--- config.mk ---
export PLATFORM = ihp-sg13g2
export DESIGN_NAME = tick_pwm_gen
export DESIGN_NICKNAME = d
export VERILOG_FILES = /design/src/rtl/tick_pwm_gen.sv
export SDC_FILE = /design/constraint.sdc
export NUM_CORES = 1
export LEC_CHECK = 0
export ABC_CLOCK_PERIOD_IN_PS = 2000
export BUFFER_PORTS_ARGS = -buffer_cell sg13g2_buf_2
export CAP_MARGIN = 15
export CORE_MARGIN = 18
export CORE_UTILIZATION = 27
export DETAILED_ROUTE_END_ITERATION = 6
export PLACE_DENSITY = 0.51
export RECOVER_POWER = 25
export SETUP_SLACK_MARGIN = 0.2
export SLEW_MARGIN = 40
export SYNTH_ARGS = -nofsm -noshare
export SYNTH_HDL_FRONTEND = slang
export SYNTH_SLANG_ARGS = --single-unit
--- constraint.sdc ---
create_clock -name clk -period 2 [get_ports clk]
set_clock_uncertainty 0.2 [all_clocks]
set_input_delay 0.3 -clock clk [delete_from_list [all_inputs] [get_ports clk]]
set_output_delay 0.3 -clock clk [all_outputs]
set_load 0.02 [all_outputs]
--- src/rtl/tick_pwm_gen.sv ---
// Tick-driven PWM generator: Moore FSM counting time-base ticks through a
// HIGH phase of duty_q ticks and a LOW phase filling out per_q ticks.
module tick_pwm_gen #(
  parameter int unsigned W = 8
) (
  input  logic         clk,
  input  logic         reset_n,
  input  logic         enable,
  input  logic         tick,
  input  logic [W-1:0] period,
  input  logic [W-1:0] duty,
  output logic         pwm,
  output logic         cycle_done,
  output logic         busy
);

  typedef enum logic [1:0] {
    StIdle = 2'd0,
    StHigh = 2'd1,
    StLow  = 2'd2
  } state_e;

  localparam logic [W-1:0] One = {{(W-1){1'b0}}, 1'b1};

  state_e       state_q, state_d;
  logic [W-1:0] cnt_q, cnt_d;
  logic [W-1:0] per_q, per_d;
  logic [W-1:0] duty_q, duty_d;
  logic         done_q, done_d;

  logic         start_ok;
  logic [W-1:0] duty_clamp;
  state_e       start_state;
  logic [W-1:0] cnt_inc;
  logic         cnt_last;

  assign start_ok    = enable && (period != '0);
  assign duty_clamp  = (duty > period) ? period : duty;
  assign start_state = (duty_clamp != '0) ? StHigh : StLow;
  assign cnt_inc     = cnt_q + One;
  assign cnt_last    = (cnt_q == (per_q - One));

  always_comb begin
    state_d = state_q;
    cnt_d   = cnt_q;
    per_d   = per_q;
    duty_d  = duty_q;
    done_d  = 1'b0;
    case (state_q)
      StIdle: begin
        if (start_ok) begin
          per_d   = period;
          duty_d  = duty_clamp;
          cnt_d   = '0;
          state_d = start_state;
        end
      end
      StHigh, StLow: begin
        // Dropping enable aborts the period even if a tick arrives this cycle.
        if (!enable) begin
          state_d = StIdle;
          cnt_d   = '0;
        end else if (tick) begin
          if (cnt_last) begin
            done_d = 1'b1;
            if (start_ok) begin
              per_d   = period;
              duty_d  = duty_clamp;
              cnt_d   = '0;
              state_d = start_state;
            end else begin
              state_d = StIdle;
              cnt_d   = '0;
            end
          end else begin
            cnt_d = cnt_inc;
            if ((state_q == StHigh) && (cnt_inc == duty_q)) begin
              state_d = StLow;
            end
          end
        end
      end
      default: begin
        state_d = StIdle;
        cnt_d   = '0;
      end
    endcase
  end

  always_ff @(posedge clk) begin
    if (!reset_n) begin
      state_q <= StIdle;
      cnt_q   <= '0;
      per_q   <= '0;
      duty_q  <= '0;
      done_q  <= 1'b0;
    end else begin
      state_q <= state_d;
      cnt_q   <= cnt_d;
      per_q   <= per_d;
      duty_q  <= duty_d;
      done_q  <= done_d;
    end
  end

  assign pwm        = (state_q == StHigh);
  assign busy       = (state_q != StIdle);
  assign cycle_done = done_q;

endmodule

==> results.txt, run 1 <==
- The flow ran to the end, and the final reports show no timing, DRC or antenna violations.
- Detailed Place HPWL: 7200 µm
* CP cell instances: buf_8 > nor3_2 > buf_1 > o21ai_1 > o21ai_1 > nor4_1 > buf_1 > nor2_2 > a21oi_1 > o21ai_1
- Area share of and/or/nand/nor cells after synthesis: 36.0%
- Hold Buf Count CTS: 0
* Via density: 6.05
- Total routed wirelength: 9090 µm
- Internal power comes to 1090 µW.
- STA puts the critical path data arrival time at 1.68 ns.
* Count of port buffers added during placement: 22
* Number of sinks on the clock net: 27
- TritonCTS buffer count: 5
- Worst skew pair latency: 0.20 ns
- Per report_power, the sequential group accounts for 56.5% of the total.
- I/O pins: 23
- In this run the mean area of a mapped cell was 14.2 µm².
- Across the run, the number of max-cap violations was 0.
- For this design the ratio of total power to cell area is 303 nW/µm².
- After clock tree synthesis, the clock-pin slew on the worst setup and hold paths is 0.05 ns.
* Layout overhead on the synthesized area: 15.1%
* Synth cell types: 38
- Number of DRC markers after the initial detailed-route iteration: 134
- Once detail routing completed, the nets flagged for antenna violations numbered 0.
- After detailed routing, the Metal3 layer carries 3820 µm of wire.
- The count of pins over their slew limit came to 0.
* 1st-pass router iterations: 4
* Max-slew headroom: 88.5%
- Post-synth design cell area: 4300 µm²
* Root buffer cell: sg13g2_buf_4
* Slew at the pin with the worst max-slew slack: 0.288 ns
* Share of cell area taken by muxes after synthesis: 0.422%
* Leakage component of the power: 0.681 µW
- STA classifies the critical path endpoint as a flip-flop.
- Sum Neg Setup Slack: 0 ns
- Worst-case clock buffer depth: 2
- Combinational logic burns 29.0% of the power.
* CP max-delay cell: sg13g2_dfrbpq_1
* Number of global-route vias before repair: 2368
* Critical path fanouts, max: 8
- Global routing used 4.75% of the available tracks across all layers.
- In this run the horizontal extent of the chip is 162 µm.
* Site Rows: 33
* Number of nets in the layout: 404
- For this run, the register share of the synthesized area comes to 30.8%.
- The min-delay analysis places its worst path in the category in -> reg.
- For this run, the share of the core covered by cells in the final layout is 31.5%.
* Time the final worst path needs with I/O delays and setup: 1.83 ns
* Routability congestion estimate from global placement: 0.490
- Vias after detailed routing: 2318
* Critical Path RT: 1.86 ns
- Combinational family with the most area after synthesis: simple AND/OR/NAND/NOR gates
- For this run, the number of Yosys warnings is 1.
- Detailed-routing wirelength on Metal2: 5020 µm
- Worst vdd ir: 1670 µV
- In this run switching power makes up 27.6% of total power.
- The initial antenna violation count was 0.
- The worst path uses 91.3% of the clock period.
- The floorplan step defined a die boundary enclosing 26300 µm².
- Register bit total from synthesis: 27
* Pin count of the biggest net entering global routing: 9
- Part of the power in the clock network: 14.5%
* RSZ-0062 raised after global routing: true
- Most common cell type on the critical path: sg13g2_o21ai_1
- Starting Density: 27.4%
* Remaining routing DRC violations: 0
- After filler insertion, the fill cell instance count of the layout stands at 1097.
- CTS built an H-tree with a depth of 2.
* Area share of xor/xnor cells in the synthesized design: 6.08%
* N_diodes: 0
- The total count of hold-check failures in the final report came to 0.
- Proportion of layout cells with a drive suffix above 1: 19.1%
* Max-fanout violation count: 0
* TritonCTS clock tree: built
* Number of instances in the synthesized netlist: 303
- Class of the most critical setup path: reg -> reg
* GR Overflow Total: 0
* Total Metal4 wirelength after detailed routing: 248 µm
* Chip Height: 162 µm
- The synthesized netlist devotes 18.4% of its cell area to compound gates.
* Highest achievable clock rate: 547 MHz
* Net switching power figure: 414 µW
* First-pass GRT wire length: 14500 µm
* Overall Power: 1500 µW
- Std-Cell Core Area: 15700 µm²
- In this design, the stage delay of the slowest critical-path cell is 0.22 ns.
- After detailed routing, the average wire length per cell comes to 23.7 µm.
- The most used flip-flop cell after synthesis is sg13g2_dfrbpq_1.
* Startpoint type of the worst setup path: flip-flop
- Number of tap cells added at floorplan: 0
* Number of endpoints failing setup at the final stage: 0
-- logic make-up after synthesis --
logic type	Yosys count
other	1
and+or+nand+nor	151
xor gates and xnor gates	18
buffers and inverters	34
AOI/OAI and AO/OA	71
muxes	1
DFF	27
-- critical path: cells and delay by family (launching register included) --
| kind | cells | cell delay (ns) |
|---|---|---|
| AND/OR/NAND/NOR | 3 | 0.44 |
| AO/OA/AOI/OAI | 4 | 0.46 |
| flip-flops | 1 | 0.22 |
| buffers and inverters | 3 | 0.37 |
-- layout make-up --
class	instances	area, µm²	area share [%]
flip-flops and latches	27	1330	26.9
clock buffers	5	72.6	1.47
clock inverters	1	5.44	0.110
multi-input cells	241	2660	53.8
inverters	20	109	2.20
repair buffers	62	572	11.6
tie cells	27	196	3.96
-- worst paths after layout --
| check | end | depth (start not counted) | slack (ns) | start |
|---|---|---|---|---|
| worst max register to register | cnt_q[2] | 10 | 0.17 | per_q[1] |
| worst min-delay path | cycle_done | 2 | 0.10 | tick |
| worst max-delay path | cnt_q[2] | 10 | 0.17 | per_q[1] |
| worst min register to register | per_q[7] | 2 | 0.12 | per_q[7] |
-- synth_stat cells, types with 6 or more instances --
library cell	count	share of area (%)
sg13g2_o21ai_1	23	4.9
sg13g2_xnor2_1	11	3.7
sg13g2_and2_1	6	1.3
sg13g2_nor2_1	14	2.4
sg13g2_inv_1	20	2.5
sg13g2_xor2_1	7	2.4
sg13g2_dfrbpq_1	27	31
sg13g2_nand2_1	20	3.4
sg13g2_nand2b_1	10	2.1
sg13g2_a21oi_2	8	2.7
sg13g2_nor2b_1	9	1.9
sg13g2_nand4_1	8	2.0
sg13g2_nor3_1	30	6.3
sg13g2_nand3_1	10	2.1
sg13g2_a221oi_1	15	5.1
sg13g2_nor3_2	8	3.0
sg13g2_a21oi_1	19	4.0
-- power by group through the flow --
stage                     clock network (µW)  registers (µW)  logic, µW
final                                    218             849        434
after detailed placement                   0             859        396
after global routing                     248             854        488
after floorplan                            0             841        312
after CTS                                226             847        412
after global placement                     0             858        392
-- sequential cells by signal (all words and copies together) (netlist names) --
| name | flops |
|---|---|
| cnt_q | 8 |
| cycle_done | 1 |
| duty_q | 8 |
| per_q | 8 |
| state_q | 2 |
-- through the flow --
stage                     area (µm²)  instances  setup slack [ns]  hold slack (ns)
final                           4950        383             0.173            0.101
after floorplan                 4490        329             0.373           0.0787
after detailed placement        4620        359            0.0897            0.117
after CTS                       4780        373             0.201           0.0968
after global routing            4950        383            0.0629            0.104
after global placement          4620        359             0.121            0.115
-- timing repair --
action                     in CTS  in global routing
pin swaps                       4                 15
setup endpoints to repair      19                 21
gates resized for setup         9                 18
setup buffers                   8                 10
-- cells in the final DEF, fill, tap and decap left out, drive strengths merged, types with 6 or more instances in the layout --
cell / instances
nor2: 15
tiehi: 27
nand3: 10
a221oi: 15
dfrbpq: 27
inv: 21
a21oi: 27
xnor2: 11
nor4: 9
nand2: 21
nand2b: 10
or4: 6
nand4: 8
xor2: 7
o21ai: 23
and2: 6
buf: 67
nor3: 38
nor2b: 9
-- per-layer routing --
metal	GRT usage, %	part of all wire (%)	vias to the layer above
Metal1	-	-	1260
Metal2	12.1	55	1022
Metal3	7.33	42	36
Metal4	0.139	2.7	0
Metal5	0	0	-
Note: power is estimated with default switching activity, not from simulation.
==> run 2: changes to the inputs <==
- CTS_BUF_LIST: unset -> sg13g2_buf_8
- MAX_ROUTING_LAYER: unset -> Metal4
==> run 2 against run 1 <==
  * Design area up 0.84%
  * Global-route usage up 2.0 points
  * Worst hold slack better by 0.016 ns
  * Cell count up 1.3%
==> results.txt, run 2 (synthesis gave the netlist of run 1 again) <==
- Run status: finished clean
- Leakage component of the power: 0.680 µW
- Antenna violations before repair: 0
* Detailed Place HPWL: 7200 µm
- Critical Path RT: 1.81 ns
- Number of standard cells in the final layout excluding fillers: 388
- After detailed routing, the number of vias per cell comes to 6.15.
* Vias after detailed routing: 2386
- Number of global-route vias before repair: 2422
* Startpoint type of the worst setup path: flip-flop
- The clock network is responsible for 20.0% of the overall power.
- Once layout is done, the placed cells without fillers occupy 4990 µm².
* Worst path top cell family by delay: simple AND/OR/NAND/NOR gates
- Total placed cells including tap cells: 359
* GR Overflow Total: 0
- For this run, the detailed router's first-pass iteration total came to 4.
- Number of violations of the max-capacitance limit: 0
* Power density over cell area: 324 nW/µm²
- Leaving out fill and tap cells, the most frequent cell in the layout is sg13g2_buf_1.
- For the worst setup path, the data arrival time is 1.63 ns.
- In the layout the commonest cells are 35 x sg13g2_buf_1, 30 x sg13g2_nor3_1, 28 x sg13g2_buf_2, 27 x sg13g2_tiehi, 23 x sg13g2_o21ai_1.
* Critical path fanouts, max: 8
- Routability congestion estimate from global placement: 0.606
- Pin placement for this block handled 23 I/O pins.
- Net switching share of the total power: 26.9%
* Instance count on the critical path: 10
* Time the final worst path needs with I/O delays and setup: 1.82 ns
* Class of the most critical setup path: reg -> reg
- Register share of total power: 52.7%
* Regs by FF count: cnt_q x8, duty_q x8, per_q x8
- Highest achievable clock rate: 549 MHz
* Number of H-tree levels: 2
* Number of endpoints failing setup at the final stage: 0
- Entering global routing, the biggest net connects 9 pins.
- TritonCTS built the clock tree.
- Number of sinks on the clock net: 27
- For this run, the slowest stage of the critical path takes 0.25 ns.
- Total routed wirelength: 9320 µm
- Fraction of the core area covered by cells at the end of the flow: 31.8%
* Number of buffer and inverter instances along the worst setup path: 3
- Die X-Extent: 162 µm
- Chip Height: 162 µm
- From synthesis to final layout, the design area changed by 16.0%.
- Most common cell type on the critical path: sg13g2_buf_1
* Power share of the combinational group: 27.3%
- For this run, design rule violations remaining after detail routing come to 0.
* Routed Antenna Nets: 0
- After clock tree synthesis, the clock-pin slew on the worst setup and hold paths is 0.03 ns.
- The repair_antennas step left the layout with diodes totalling 0.
* Worst Reg2Reg Path Length in Cells: 10
* TritonCTS buffer count: 5
* Starting Density: 27.4%
- The total count of hold-check failures in the final report was 0.
* CP max-delay cell: sg13g2_or4_1
- After detailed placement, the total cell area comes to 4620 µm².
* Site Rows: 33
- After layout, the design draws a total of 1620 µW.
* Count of port buffers added during placement: 22
- The tree is rooted in a sg13g2_buf_8.
- Max-slew headroom: 88.5%
* Category of the worst setup path capture point: flip-flop
- Int Power: 1180 µW
- Slew at the pin with the worst max-slew slack: 0.287 ns
- Worst vdd ir: 3960 µV
- Setup repair after global routing could not meet its margin everywhere.
- Number of tap cells added at floorplan: 0
- Traced cell by cell, the critical path runs through or4_1 > xor2_1 > a221oi_1 > buf_1 > nor4_2 > buf_1 > nor2_1 > buf_8 > a21oi_1 > o21ai_1.
- Path category of the worst min-delay check: reg -> reg
* First-pass GRT wire length: 14700 µm
- Worst skew pair latency: 0.14 ns
- In this run the power spent charging and discharging nets is 435 µW.
* Number of nets in the layout: 409
* Max-slew violation count: 0
* Hold Buf Count CTS: 0
- The number of max-fanout violations in the final report is 0.
* Total routing resource utilization after global routing: 6.74%
- The worst hold path passes through 2 cells.
- Routed len/inst: 24.0 µm
* Part of the cycle the worst path needs: 91.1%
- The floorplan step defined a die boundary enclosing 26300 µm².
- Std-Cell Core Area: 15700 µm²
- Worst-case clock buffer depth: 2
* Proportion of layout cells with a drive suffix above 1: 17.5%
- Sum Neg Setup Slack: 0 ns
* Number of DRC markers after the initial detailed-route iteration: 155
run 2: changes by cell type in the layout (fill, tap and decap cells not counted), moves of 4 or more:
cell           before  now
sg13g2_buf_8        4    8
sg13g2_nor3_1      24   30
sg13g2_buf_1       30   35
sg13g2_buf_4        6    1
sg13g2_nor3_2      14    8
run 2: timing repair:
item | CTS | global route
setup endpoints to repair | 19 | 21
pin swaps | 5 | 14
resized for setup | 9 | 10
setup buffers | 11 | 12
cloned | 0 | 0
run 2: layout make-up:
class	count	area [µm²]
inverters	20	109
repair buffers	67	593
clock inverters	1	5.44
tie cells	27	196
flip-flops and latches	27	1330
fillers	1094	10700
multi-input cells	241	2630
clock buffers	5	118
run 2: final timing paths:
kind	startpoint	to	slack, ns
hold / removal	per_q[7]	per_q[7]	0.12
setup reg to reg	per_q[2]	cnt_q[2]	0.18
setup / recovery	per_q[2]	cnt_q[2]	0.18
hold reg to reg	per_q[7]	per_q[7]	0.12
run 2: power by group through the flow:
stage,registers [µW],clock network (µW),logic (µW)
after floorplan,841,0,312
after global placement,858,0,392
after detailed placement,859,0,396
after CTS,850,332,415
after global routing,857,356,494
final,851,324,441
run 2: layer usage:
layer,routed length [µm],GRT usage (%),vias to the layer above
Metal3,3850,7.33,40
Metal1,-,-,1272
Metal2,5210,12.5,1074
Metal5,0,-,-
Metal4,261,0.243,0
run 2: worst min-delay path, stage by stage (launching register included):
cell and delay, ns:
sg13g2_dfrbpq_1 0.19, sg13g2_nand4_1 0.05, sg13g2_o21ai_1 0.04
run 2: through the flow:
step	hold WS, ns	setup WS (ns)
after floorplan	0.0787	0.373
after detailed placement	0.117	0.0897
after CTS	0.127	0.190
after global placement	0.115	0.121
final	0.117	0.177
after global routing	0.134	0.0768
